**src/rtl/fetch_pkg.sv**
```systemverilog
// Shared defaults and sizing helpers for the 65HE06 instruction fetch front end.
package fetch_pkg;

  localparam int          DW_DEF     = 16;
  localparam int          AW_DEF     = 16;
  localparam logic [15:0] RST_PC_DEF = 16'h0000;
  // Byte distance between consecutive instruction words.
  localparam int          WORD_INC   = 2;

  function automatic int ptr_w(input int depth);
    return (depth > 1) ? $clog2(depth) : 1;
  endfunction

  function automatic int cnt_w(input int depth);
    return $clog2(depth + 1);
  endfunction

endpackage

```
**src/rtl/fetch_queue.sv**
```systemverilog
// DEPTH x DW circular instruction buffer: one push, pop of one or two words, flush.
module fetch_queue
  import fetch_pkg::*;
#(
  parameter int DW    = DW_DEF,
  parameter int DEPTH = 4,
  localparam int PW   = ptr_w(DEPTH),
  localparam int CW   = cnt_w(DEPTH)
) (
  input  logic          clk,
  input  logic          a_rst,
  input  logic          push,
  input  logic [DW-1:0] data,
  input  logic          pop1,
  input  logic          pop2,
  input  logic          flush,
  output logic [DW-1:0] head,
  output logic [DW-1:0] head1,
  output logic [CW-1:0] count
);

  logic [DW-1:0] mem [DEPTH];
  logic [PW-1:0] rd;
  logic [PW-1:0] wr;
  logic [PW-1:0] rd1;
  logic [CW-1:0] pop_n;
  logic [PW-1:0] rd_step;

  assign rd1   = rd + PW'(1);
  assign head  = mem[rd];
  assign head1 = mem[rd1];

  always_comb begin
    pop_n   = '0;
    rd_step = '0;
    if (pop2) begin
      pop_n   = CW'(2);
      rd_step = PW'(2);
    end else if (pop1) begin
      pop_n   = CW'(1);
      rd_step = PW'(1);
    end
  end

  always_ff @(posedge clk or negedge a_rst) begin
    if (!a_rst) begin
      rd    <= '0;
      wr    <= '0;
      count <= '0;
      for (int i = 0; i < DEPTH; i++) mem[i] <= '0;
    end else if (flush) begin
      rd    <= '0;
      wr    <= '0;
      count <= '0;
    end else begin
      if (push) begin
        mem[wr] <= data;
        wr      <= wr + PW'(1);
      end
      rd    <= rd + rd_step;
      count <= count + CW'(push) - pop_n;
    end
  end

endmodule

```
**src/rtl/fetch_queue_unit.sv**
```systemverilog
// Fetch front end: request issue, epoch-style stale response discard, redirect and PC tracking.
module fetch_queue_unit
  import fetch_pkg::*;
#(
  parameter int          AW      = AW_DEF,
  parameter int          DW      = DW_DEF,
  parameter int          DEPTH   = 4,
  parameter int          MAX_OUT = 2,
  parameter logic [AW-1:0] RST_PC = AW'(RST_PC_DEF)
) (
  input  logic          clk,
  input  logic          a_rst,
  output logic          mem_req,
  output logic [AW-1:0] mem_addr,
  input  logic          mem_gnt,
  input  logic          mem_rvalid,
  input  logic [DW-1:0] mem_rdata,
  input  logic          hold,
  input  logic          pc_w,
  input  logic [AW-1:0] pc_alu,
  input  logic          ir_take,
  input  logic          ir_two,
  output logic          ir_valid,
  output logic [DW-1:0] ir_out,
  output logic [DW-1:0] k16_out,
  output logic [AW-1:0] pc_out
);

  localparam int CW = cnt_w(DEPTH);
  localparam int OW = $clog2(MAX_OUT) + 1;

  logic [CW-1:0] count;
  logic [OW-1:0] outstanding;
  logic [OW-1:0] stale;
  logic [AW-1:0] fpc;
  logic [AW-1:0] target;
  logic [CW:0]   occ;
  logic          grant;
  logic          rsp_live;
  logic          rsp_stale;
  logic          push;
  logic          pop;
  logic          alu_lsb_unused;

  assign alu_lsb_unused = pc_alu[0];
  assign target         = {pc_alu[AW-1:1], 1'b0};

  // Slots already reserved by in-flight requests count as occupied.
  assign occ      = {1'b0, count} + (CW+1)'(outstanding);
  assign mem_req  = a_rst & ~hold & ~pc_w & (occ < (CW+1)'(DEPTH))
                    & (outstanding < OW'(MAX_OUT));
  assign mem_addr = fpc;
  assign grant    = mem_req & mem_gnt;

  assign rsp_stale = mem_rvalid & (stale != '0);
  assign rsp_live  = mem_rvalid & (stale == '0);
  assign push      = rsp_live & ~pc_w;
  assign ir_valid  = (count >= CW'(2));
  assign pop       = ir_take & ir_valid & ~hold & ~pc_w;

  fetch_queue #(
    .DW    (DW),
    .DEPTH (DEPTH)
  ) u_queue (
    .clk   (clk),
    .a_rst (a_rst),
    .push  (push),
    .data  (mem_rdata),
    .pop1  (pop & ~ir_two),
    .pop2  (pop & ir_two),
    .flush (pc_w),
    .head  (ir_out),
    .head1 (k16_out),
    .count (count)
  );

  always_ff @(posedge clk or negedge a_rst) begin
    if (!a_rst) begin
      fpc    <= RST_PC;
      pc_out <= RST_PC;
    end else if (pc_w) begin
      fpc    <= target;
      pc_out <= target;
    end else begin
      if (grant) fpc <= fpc + AW'(WORD_INC);
      if (pop)   pc_out <= pc_out + (ir_two ? AW'(2 * WORD_INC) : AW'(WORD_INC));
    end
  end

  // On redirect every request still owed by memory becomes stale; a live
  // response landing in the redirect cycle is itself dropped, so it is not owed.
  always_ff @(posedge clk or negedge a_rst) begin
    if (!a_rst) begin
      outstanding <= '0;
      stale       <= '0;
    end else if (pc_w) begin
      outstanding <= '0;
      stale       <= stale - OW'(rsp_stale) + outstanding + OW'(grant) - OW'(rsp_live);
    end else begin
      outstanding <= outstanding + OW'(grant) - OW'(rsp_live);
      stale       <= stale - OW'(rsp_stale);
    end
  end

endmodule

```
**config.mk**
```make
export PLATFORM = ihp-sg13g2
export DESIGN_NAME = fetch_queue_unit
export DESIGN_NICKNAME = d
export VERILOG_FILES = /design/src/rtl/fetch_pkg.sv /design/src/rtl/fetch_queue.sv /design/src/rtl/fetch_queue_unit.sv
export SDC_FILE = /design/constraint.sdc
export NUM_CORES = 1
export LEC_CHECK = 0
export BUFFER_PORTS_ARGS = -buffer_cell sg13g2_buf_4
export CORE_UTILIZATION = 57
export DETAILED_ROUTE_END_ITERATION = 8
export PLACE_DENSITY = 0.91
export SYNTH_ARGS = -nofsm -noshare
export SYNTH_HDL_FRONTEND = slang
export SYNTH_SLANG_ARGS = --single-unit
```
**constraint.sdc**
```tcl
create_clock -name clk -period 1.75 [get_ports clk]
set_clock_uncertainty 0.15 [all_clocks]
set_input_delay 0.35 -clock clk [delete_from_list [all_inputs] [get_ports clk]]
set_output_delay 0.35 -clock clk [all_outputs]
set_load 0.02 [all_outputs]
```
* Yosys cells after proc, flatten, opt, wreduce, memory -nomap -nowiden *
Index checks and enable logic that the tools add are counted.

storage, ports and cells
  register bits after elaboration = 107
  word-level logic and storage cells = 82

operators by class
  add/sub/neg operators = 14
  magnitude comparators = 7
  mux-type cells = 24
  bitwise logic cells = 19
  reductions and logical operators = 7

operator list
  operator                                                                              count
  16-bit 2-to-1 mux                                                                     9
  16-bit binary-select mux with 2-bit select                                            2
  64-bit bitwise mux                                                                    1
  16-bit demux with 2-bit select                                                        1
  16-bit by 2-bit adder with 16-bit output (second input constant)                      1
  16-bit by 3-bit adder with 16-bit output                                              1
  2-bit 2-to-1 mux                                                                      7
  1-bit AND                                                                             13
  3-bit greater-or-equal comparator (second input constant)                             3
  2-bit NOT with 3-bit output                                                           3
  2-bit nonzero test                                                                    4
  3-bit 2-to-1 mux                                                                      2
  2-bit by 1-bit subtractor with 2-bit output                                           3
  2-bit by 1-bit adder with 2-bit output                                                2
  2-bit by 1-bit adder with 2-bit output (second input constant)                        2
  2-bit adder                                                                           2
  3-bit by 2-bit adder with 4-bit output                                                1
  4-bit by 3-bit < comparator with 1-bit output (second input constant)                 1
  3-bit by 1-bit adder with 3-bit output                                                1
  3-bit by 2-bit greater-or-equal comparator with 1-bit output (second input constant)  1
  3-bit by 1-bit < comparator with 1-bit output (second input constant)                 1
  1-bit NOT                                                                             3
  3-bit subtractor                                                                      1
  2-bit logical NOT                                                                     1
  4 further kinds                                                                       5

* Longest topological paths before layout *
Gate-level depths: netlist of the first run.

  word-level depth = 9
  mapped depth = 9
  depth with buffers taken out = 6

* Hierarchy *
From an unflattened synthesis of the first run, not the netlist that was laid out.

unflattened totals
  cells, all modules = 484
  area total of the unflattened synthesis = 10314.7 µm²

by module, submodules not included
  module            times used  cells an instance  area each (µm²)  seq. area each (µm²)
  fetch_queue       1           221                6488.3           3478.2
  fetch_queue_unit  1           263                3826.4           1665.6

* Worst setup path after synthesis of the first run *
Ideal clock, no wire load.

  kind = input port to flip-flop
  start point = in ir_two
  end point = reg pc_out[15]
  library setup time = 0.126 ns
  arrival time = 1.231 ns
  required time = 1.474 ns
  path slack = 0.242 ns
  stages = 9
  cell sequence = buf_8 -> o21ai_1 -> buf_4 -> nor3_2 -> and3_1 -> buf_8 -> nand3_1 -> o21ai_1 -> nand3_1

between the ends
  longest elaborated chain between the ends = 4

ends and longest elaborated chain
  element                                   RTL line                source
  start: declaration                        fetch_queue_unit.sv:22  input logic ir_two,
  3-bit 2-to-1 mux                          fetch_queue_unit.sv:86  if (pop) pc_out <= pc_out + (ir_two ? AW'(2 * WORD_INC) : AW'(WORD_INC));
  16-bit by 3-bit adder with 16-bit output  fetch_queue_unit.sv:86
  16-bit 2-to-1 mux                         fetch_queue_unit.sv:86
  16-bit 2-to-1 mux                         fetch_queue_unit.sv:81  end else if (pc_w) begin
  end signal: assignment                    fetch_queue_unit.sv:83  pc_out <= target;
  end signal: assignment                    fetch_queue_unit.sv:86
  end: declaration                          fetch_queue_unit.sv:26  output logic [AW-1:0] pc_out

No other way between the ends. The select of a mux whose other input is x is not followed.
A chain may end at the register's enable or synchronous reset.

* Final worst setup path of the first run *
  start point = reg u_queue.rd[0]
  end point = out ir_out[9]

between the ends
  longest elaborated chain between the ends = 4

ends and longest elaborated chain
  element                                               RTL line                source
  start: declaration                                    fetch_queue.sv:23       logic [PW-1:0] rd;
  start signal: assignment                              fetch_queue.sv:60       rd <= rd + rd_step;
  2-bit NOT with 3-bit output (implied by the code)     fetch_queue.sv:30       assign head = mem[rd];
  16-bit binary-select mux with 2-bit select            fetch_queue.sv:30
  16-bit 2-to-1 mux (implied by the code) (2 in a row)  fetch_queue.sv:30
  end: declaration                                      fetch_queue_unit.sv:24  output logic [DW-1:0] ir_out,

No other way between the ends. The select of a mux whose other input is x is not followed.

==> results of run 1 <==
-- routing by layer --
metal,wire length [µm],track usage [%],vias to the layer above
Metal1,-,-,2159
Metal2,10110,24.11,2026
Metal3,8895,14.93,127
Metal4,714,0.3525,0
Metal5,0,0,-
-- power by group --
group          internal (mW)  switching (mW)
sequential              4.10           0.368
combinational           1.24           0.895
clock                  0.702           0.573
total                   6.04            1.84
-- area by class of cell --
type                            count  area [µm²]  area share [%]
Clock buffer                       17       391.9           3.185
Clock inverter                      7       38.10          0.3097
Inverter                           18       97.98          0.7963
Multi-Input combinational cell    321        4592           37.33
Sequential cell                   105        5147           41.84
Tie cell                            2       14.52          0.1180
Timing Repair Buffer              165        2021           16.43
-- flip-flops by register name, summed over array words and instances, names as in the netlist --
register	count
u_queue.wr	2
u_queue.count	3
mem_addr	15
u_queue.mem	64
outstanding	2
u_queue.rd	2
stale	2
pc_out	15
-- per-stage QoR --
step,instances,hold slack (ns)
after CTS,632,0.01636
after global placement,608,0.1619
after global routing,635,0.01018
after detailed placement,608,0.1565
after floorplan,484,0.1583
final,635,0.02882
-- cells by family (layout without fill, tap and decap cells) --
group / after synthesis / in the layout / synth area share (%)
compound gates: 66 / 66 / 6.289
xor+xnor: 23 / 23 / 3.261
buf+inv: 56 / 207 / 4.873
flops: 105 / 105 / 50.24
mux: 99 / 99 / 23.78
other cells: 1 / 2 / 0.07089
simple gates: 133 / 133 / 11.48
-- critical path, cell delays in order (launching register included) --
cell      delay [ns]
dfrbpq_2        0.25
buf_2           0.21
mux4_1          0.28
buf_4           0.09
-- cell usage in the layout (no fill, tap or decap), drive strengths merged, types with 5 or more instances in the layout --
cell type | netlist | routed
mux2 | 67 | 67
o21ai | 38 | 38
nor3 | 8 | 8
nand2b | 11 | 11
a21oi | 14 | 14
a22oi | 7 | 7
mux4 | 32 | 32
xnor2 | 14 | 14
inv | 18 | 25
nor2 | 27 | 27
nand2 | 32 | 32
xor2 | 9 | 9
buf | 38 | 182
nand3b | 5 | 5
nand3 | 23 | 23
and2 | 8 | 8
dfrbpq | 105 | 105
-- how the worst max path moves through the flow --
stage                   from               to  slack, ns  depth (start not counted)
5_1_grt        u_queue.rd[0]       ir_out[10]      0.009                          3
6_report       u_queue.rd[0]        ir_out[9]       0.09                          3
2_1_floorplan         ir_two       pc_out[15]       0.24                          9
3_5_place_dp      mem_rvalid   u_queue.mem[8]     -0.007                          7
4_1_cts        u_queue.rd[0]      k16_out[14]       0.02                          4
3_3_place_gp      mem_rvalid  u_queue.mem[24]       0.10                          8
-- repair_timing --
action                                 in CTS  in global routing
endpoints found under the hold margin       0                  0
resized for setup                           5                  4
gates cloned                                0                  0
setup endpoints to repair                  21                 21
setup buffers                               0                  3
pin swaps                                   0                  0
==> results.cfg, run 1 <==
[status]
outcome = finished with violations
violations = max-fanout violations

[sta]
fanout_violations = 1
hold_viol = 0
tns_ns = 0
relSlewSlack_pct = 87.57
setup_ws_ns = 0.08599
rsz0062_at_grt = no
worst_slew_pin_slew_ns = 0.3116
max_clock_freq_ghz = 0.6010
setup_violations = 0
drv_slew = 0
finalCritPeriodShare_pct = 95.09
finalCriticalPeriod_ns = 1.664

[min_path]
min_from = pc_alu[11]
hold_class = in -> reg
min_path_cells = 3
min_to = mem_addr[11]

[logic_synthesis]
ys_types = 32
yosys-top-cells-area = dfrbpq_1, mux4_1, mux2_1, o21ai_1, nand2_1
synth_area_per_cell_um2 = 21.20
yosysWarnings = 1
ys_seq_area_share_pct = 50.24
synth.most_common_cell = dfrbpq_1
syn_area_mm2 = 0.01024
synth-seq-cells = 105
synth_top_area_cell = dfrbpq_1
ys.flop_type = dfrbpq_1
yosysTopAreaCellShare_pct = 50.24
synthTopCellsByCount = dfrbpq_1, mux2_1, o21ai_1
synth_cells = 483

[placement]
pre_cts_ws_ns = -0.007473
port_buffers = 102
dpl_cell_area_mm2 = 0.01182
finalWeightedCongestion = 0.5544
dp_hpwl_um = 15540

[clock_tree]
postCtsHoldBufs = 0
cts_root_buf = buf_4
cts_buffers = 17
cts_tree = built
cts.sinks = 105
clk_latency_ns = 0.34
clockBufferDepth = 2
htree_levels = 4
clk_pin_slew_worst_paths_ns = 0.04

[grt]
grt.total_usage_pct = 9.581
first_global_vias = 4561
grt_max_degree = 17
grt_pass1_wl_um = 31230
overflow = 0
grt_antenna_before_repair = 0

[critical_path]
cp.required_ns = 1.25
startpoint_type = flip-flop
r2r_slack_ns = 0.16
cp_max_fo = 8
arrival_ns = 1.16
end_kind = primary output
worstSetupPathType = reg -> out
reg2reg_to = u_queue.mem[8]
ff2ff_path_depth = 6
r2r_start = stale[0]

[pwr]
peakVddDrop_mv = 14.11
cellPowerDensity_mw_per_mm2 = 639.8
leakagePower_nw = 436.7
design_power_total_mw = 7.871

[die]
die_w_um = 169.0
dieArea_mm2 = 0.02857
taps = 0
rows = 35
core_region_area_mm2 = 0.01765
io_pins = 106
die_y_um = 169.0
initial_utilization_pct = 58.00

[finish]
stdcell_area_mm2 = 0.01230
utilization_pct = 69.69
nets = 670
synthToLayoutAreaGrowth_pct = 20.17
num-fill-cells = 722
drive_above_1_share_pct = 22.20
diodes = 0

[route]
detail-route-antenna-nets = 0
vias = 4312
initialDrtViolationCount = 263
vias_per_cell = 6.791
wirelength_um = 19720
route.detailed.drc = 0
first_pass_iters = 4
wire_per_inst_um = 31.05

[job]
max_cap_violations = 0
Power figures use the tool's default switching activity.
==> run 2, diff against run 1 <==
Settings changed: CORE_MARGIN set to 18.
==> run 2 against run 1 <==
  * The flow still finishes with violations (max-fanout violations)
  * Non-clock buffer count is 1 lower
  * Register-to-register slack better by 0.07 ns
  * Core utilization hardly changed
  * Via count is 2.1% lower
  * Sequential cell count stayed put
  * Global-route usage is 0.41 points lower
  * Sequential power hardly changed
  * Final area hardly changed
  * Wire length is 1.6% lower
==> results.cfg, run 2 (same netlist as run 1, synthesis figures left out) <==
[placement]
pre_cts_ws_ns = 0.09301
port_buffers = 102
finalWeightedCongestion = 0.5500
dp_hpwl_um = 15340

[sta]
fanout_violations = 1
drv_slew = 0
hold_viol = 0
relSlewSlack_pct = 88.91
worst_slew_pin_slew_ns = 0.2781
setup_ws_ns = 0.08626
rsz0062_at_grt = no
finalCritPeriodShare_pct = 95.07
max_clock_freq_ghz = 0.6011
finalCriticalPeriod_ns = 1.664
tns_ns = 0
setup_violations = 0
whs_ns = 0.03802

[grt]
grt_max_degree = 17
grt.total_usage_pct = 9.170
first_global_vias = 4524
overflow = 0
grt_pass1_wl_um = 30270
grt_antenna_before_repair = 0

[finish]
final_cell_mix = buf_4, dfrbpq_1, mux2_1
largest_register_ffs = 64
nets = 669
drive_above_1_share_pct = 21.92
utilization_pct = 69.68
diodes = 0
synthToLayoutAreaGrowth_pct = 20.15
top_register = u_queue.mem
layout_commonest_cell = buf_4

[critical_path]
path_cells = buf_4 > mux4_1 > buf_4
cpPeakStageDelay_ns = 0.27
end_kind = primary output
arrival_ns = 1.16
cpMostUsedCell = buf_4
cpMaxStageDelayCell = dfrbpq_2
worstSetupPathType = reg -> out
startpoint_type = flip-flop
cp.required_ns = 1.25
cp_max_fo = 8

[clock_tree]
cts_setup_buffers = 0
cts.sinks = 105
cts_tree = built
cts_root_buf = buf_4
cts_buffers = 17
clockBufferDepth = 2
clk_pin_slew_worst_paths_ns = 0.04
htree_levels = 4
clk_latency_ns = 0.34

[die]
core_region_area_mm2 = 0.01765
rows = 35
taps = 0
initial_utilization_pct = 58.00
dieArea_mm2 = 0.02891
die_y_um = 170.0
die_w_um = 170.0
io_pins = 106

[status]
outcome = finished with violations
violations = max-fanout violations

[route]
wl_metal3_um = 8753
vias = 4223
first_pass_iters = 4
wire_per_inst_um = 30.61
route.detailed.drc = 0
wirelength_um = 19410
metal2_length_um = 10160
vias_per_cell = 6.661
detail-route-antenna-nets = 0
initialDrtViolationCount = 253
wl_metal4_um = 490

[pwr]
peakVddDrop_mv = 4.696
cellPowerDensity_mw_per_mm2 = 638.9
leakagePower_nw = 438.6

[min_path]
hold_class = in -> reg

[job]
max_cap_violations = 0
## run 2: changes by cell type in the layout (fill, tap and decap cells not counted), sizes merged
cell,delta
buf,-3
dlygate4sd3,+2
## run 2: final timing paths
path | startpoint | to | slack (ns) | cells after the start
setup reg to reg | pc_out[4] | pc_out[15] | 0.23 | 6
hold reg to reg | pc_out[11] | pc_out[11] | 0.17 | 1
min in group asynchronous | a_rst | pc_out[13] | 0.20 | 2
hold / removal | pc_alu[9] | mem_addr[9] | 0.04 | 3
max in group asynchronous | a_rst | u_queue.mem[59] | 0.60 | 5
setup / recovery | u_queue.rd[0] | ir_out[12] | 0.09 | 3
## run 2: what timing repair did
action / 4_1_cts / 5_1_grt
pin swaps: 0 / 0
gates resized for setup: 7 / 6
endpoints found under the setup margin: 29 / 12
hold buffers: 0 / 2
hold endpoints to repair: 0 / 3
## run 2: cell type report
type	count	area, µm²
Clock buffer	17	391.9
Clock inverter	7	38.10
Fill cell	728	5352
Inverter	18	97.98
Multi-Input combinational cell	321	4589
Sequential cell	105	5147
Tie cell	2	14.52
Timing Repair Buffer	164	2023
## run 2: worst max-delay path, delay by kind of cell (launching register included)
| family | cells | cell delay, ns |
|---|---|---|
| buffers and inverters | 2 | 0.29 |
| DFF | 1 | 0.27 |
| muxes | 1 | 0.26 |
## run 2: metal layers
metal	share of wire, %	up-vias	track usage (%)
Metal5	0	-	0
Metal4	2.5	0	0
Metal3	45	87	14.68
Metal2	52	1987	22.92
Metal1	-	2149	-
## run 2: report_power, final
part | internal [mW] | switching, mW
clock | 0.702 | 0.584
combinational | 1.23 | 0.890
sequential | 4.10 | 0.352
## run 2: per-stage QoR
step | area, µm² | power (mW) | std cells
floorplan | 10250 | 5.681 | 484
global placement | 11790 | 6.503 | 608
global route | 12300 | 8.178 | 634
detailed placement | 11790 | 6.602 | 608
CTS | 12250 | 7.884 | 632
finish | 12300 | 7.859 | 634
==> run 3, diff against run 2 <==
Settings changed: PLACE_DENSITY 0.91 to 0.85.
==> run 3 against run 2 <==
  * The flow still finishes with violations (max-fanout violations)
  * Worst hold slack got worse by 0.0037 ns
  * Final cell count down 0.47%
  * Register-to-register slack worse by 0.04 ns
  * Largest power group unchanged
  * Total power decreased by 0.34%
  * First-iteration DRC count down 13%
  * Sequential power about the same
  * Die area did not move
  * Core utilization about the same
  * Final area barely moved
  * Non-clock buffer count shrank 3
  * Critical path type unchanged
  * Count of clock-buffer cells in the layout stayed put
  * Sequential share of layout area hardly changed
==> results.cfg, run 3 (same netlist as run 1, synthesis figures left out) <==
[status]
outcome = finished with violations
violations = max-fanout violations

[route]
wire_per_inst_um = 30.07
vias = 4188
detail-route-antenna-nets = 0
route.detailed.drc = 0
first_pass_iters = 5
vias_per_cell = 6.637
wirelength_um = 18970
initialDrtViolationCount = 221

[sta]
relSlewSlack_pct = 87.76
finalCritPeriodShare_pct = 96.11
hold_viol = 0
max_clock_freq_ghz = 0.5945
finalCriticalPeriod_ns = 1.682
drv_slew = 0
setup_violations = 0
rsz0062_at_grt = no
whs_ns = 0.03429
worst_slew_pin_slew_ns = 0.3069
fanout_violations = 1

[finish]
largest_register_ffs = 64
final_cell_mix = buf_4, dfrbpq_1, mux2_1
drive_above_1_share_pct = 22.35
num-fill-cells = 752
nets = 666
stdcell_area_mm2 = 0.01231
synthToLayoutAreaGrowth_pct = 20.22
top_register = u_queue.mem
diodes = 0
layout_commonest_cell = buf_4
layoutNonFillerInstCount = 631

[critical_path]
startpoint_type = flip-flop
cp.required_ns = 1.25
arrival_ns = 1.18
worstSetupPathType = reg -> out
r2r_start = stale[0]
critPathLaunch = u_queue.rd[1]
cp_max_fo = 8
end_kind = primary output

[grt]
grt.total_usage_pct = 8.963
grt_antenna_before_repair = 0
overflow = 0
grt_max_degree = 17
first_global_vias = 4473
grt_pass1_wl_um = 29840

[clock_tree]
clk_latency_ns = 0.34
cts_root_buf = buf_4
postCtsHoldBufs = 0
cts_buffers = 17
htree_levels = 4
cts.sinks = 105
cts_tree = built
clockBufferDepth = 2
cts_setup_buffers = 0
clk_pin_slew_worst_paths_ns = 0.04

[die]
io_pins = 106
dieArea_mm2 = 0.02891
rows = 35
die_w_um = 170.0
die_y_um = 170.0
core_region_area_mm2 = 0.01765
initial_utilization_pct = 58.00
taps = 0

[pwr]
peakVddDrop_mv = 3.604
cellPowerDensity_mw_per_mm2 = 636.3
leakagePower_nw = 435.0

[placement]
dp_hpwl_um = 15090
port_buffers = 102
dpl_cell_area_mm2 = 0.01185
finalWeightedCongestion = 0.5470
place_inst = 607

[min_path]
hold_class = in -> reg
min_from = pc_alu[9]

[job]
max_cap_violations = 0
## run 3: stage by stage
step           total power [mW]  setup TNS [ns]  utilization [%]  setup WS, ns
6_report                  7.832               0            69.72       0.06804
3_5_place_dp              6.604        -0.08693            67.12      -0.02588
2_1_floorplan             5.681               0                -        0.2424
3_3_place_gp              6.515               0            67.12       0.03903
4_1_cts                   7.873               0            69.67       0.01595
5_1_grt                   8.146               0            69.72      0.009108
## run 3: per-layer routing
layer   GRT usage [%]  share of wire [%]  wire length (µm)  vias to the layer above
Metal1              -                  -                 -                     2135
Metal2          22.75                 52              9850                     1962
Metal3          13.97                 45              8623                       91
Metal4         0.1423                2.6               498                        0
Metal5              0                  0                 0                        -
## run 3: final cells by class
type                    instances  area, µm²  share of cell area, %
inverters                      18      97.98                 0.7960
repair buffers                161       2030                  16.49
tie cells                       2      14.52                 0.1179
multi-input cells             321       4589                  37.28
clock inverters                 7      38.10                 0.3096
flip-flops and latches        105       5147                  41.82
clock buffers                  17      391.9                  3.184
## run 3: worst paths after layout
kind                       cells after the start  slack (ns)              end
max in group asynchronous                      5        0.48  u_queue.mem[45]
setup reg to reg                               7        0.19  u_queue.mem[30]
hold / removal                                 3        0.03      mem_addr[9]
min in group asynchronous                      2        0.18       pc_out[14]
setup / recovery                               4        0.07       k16_out[8]
hold reg to reg                                1        0.18  u_queue.mem[36]
## run 3: report_power, final
| group | switching [mW] | total (mW) | internal [mW] |
|---|---|---|---|
| clock | 0.563 | 1.27 | 0.702 |
| combinational | 0.876 | 2.11 | 1.23 |
| sequential | 0.358 | 4.46 | 4.10 |
| total | 1.80 | 7.83 | 6.03 |
## run 3: what timing repair did
item                                    4_1_cts  5_1_grt
gates resized for setup                       5        3
hold endpoints to repair                      0        0
endpoints found under the setup margin       18       14
## run 3: worst max-delay path: stages (launching register included)
cell and delay [ns]:
dfrbpq_2 0.27, buf_8 0.13, buf_1 0.11, mux4_1 0.24, buf_4 0.09
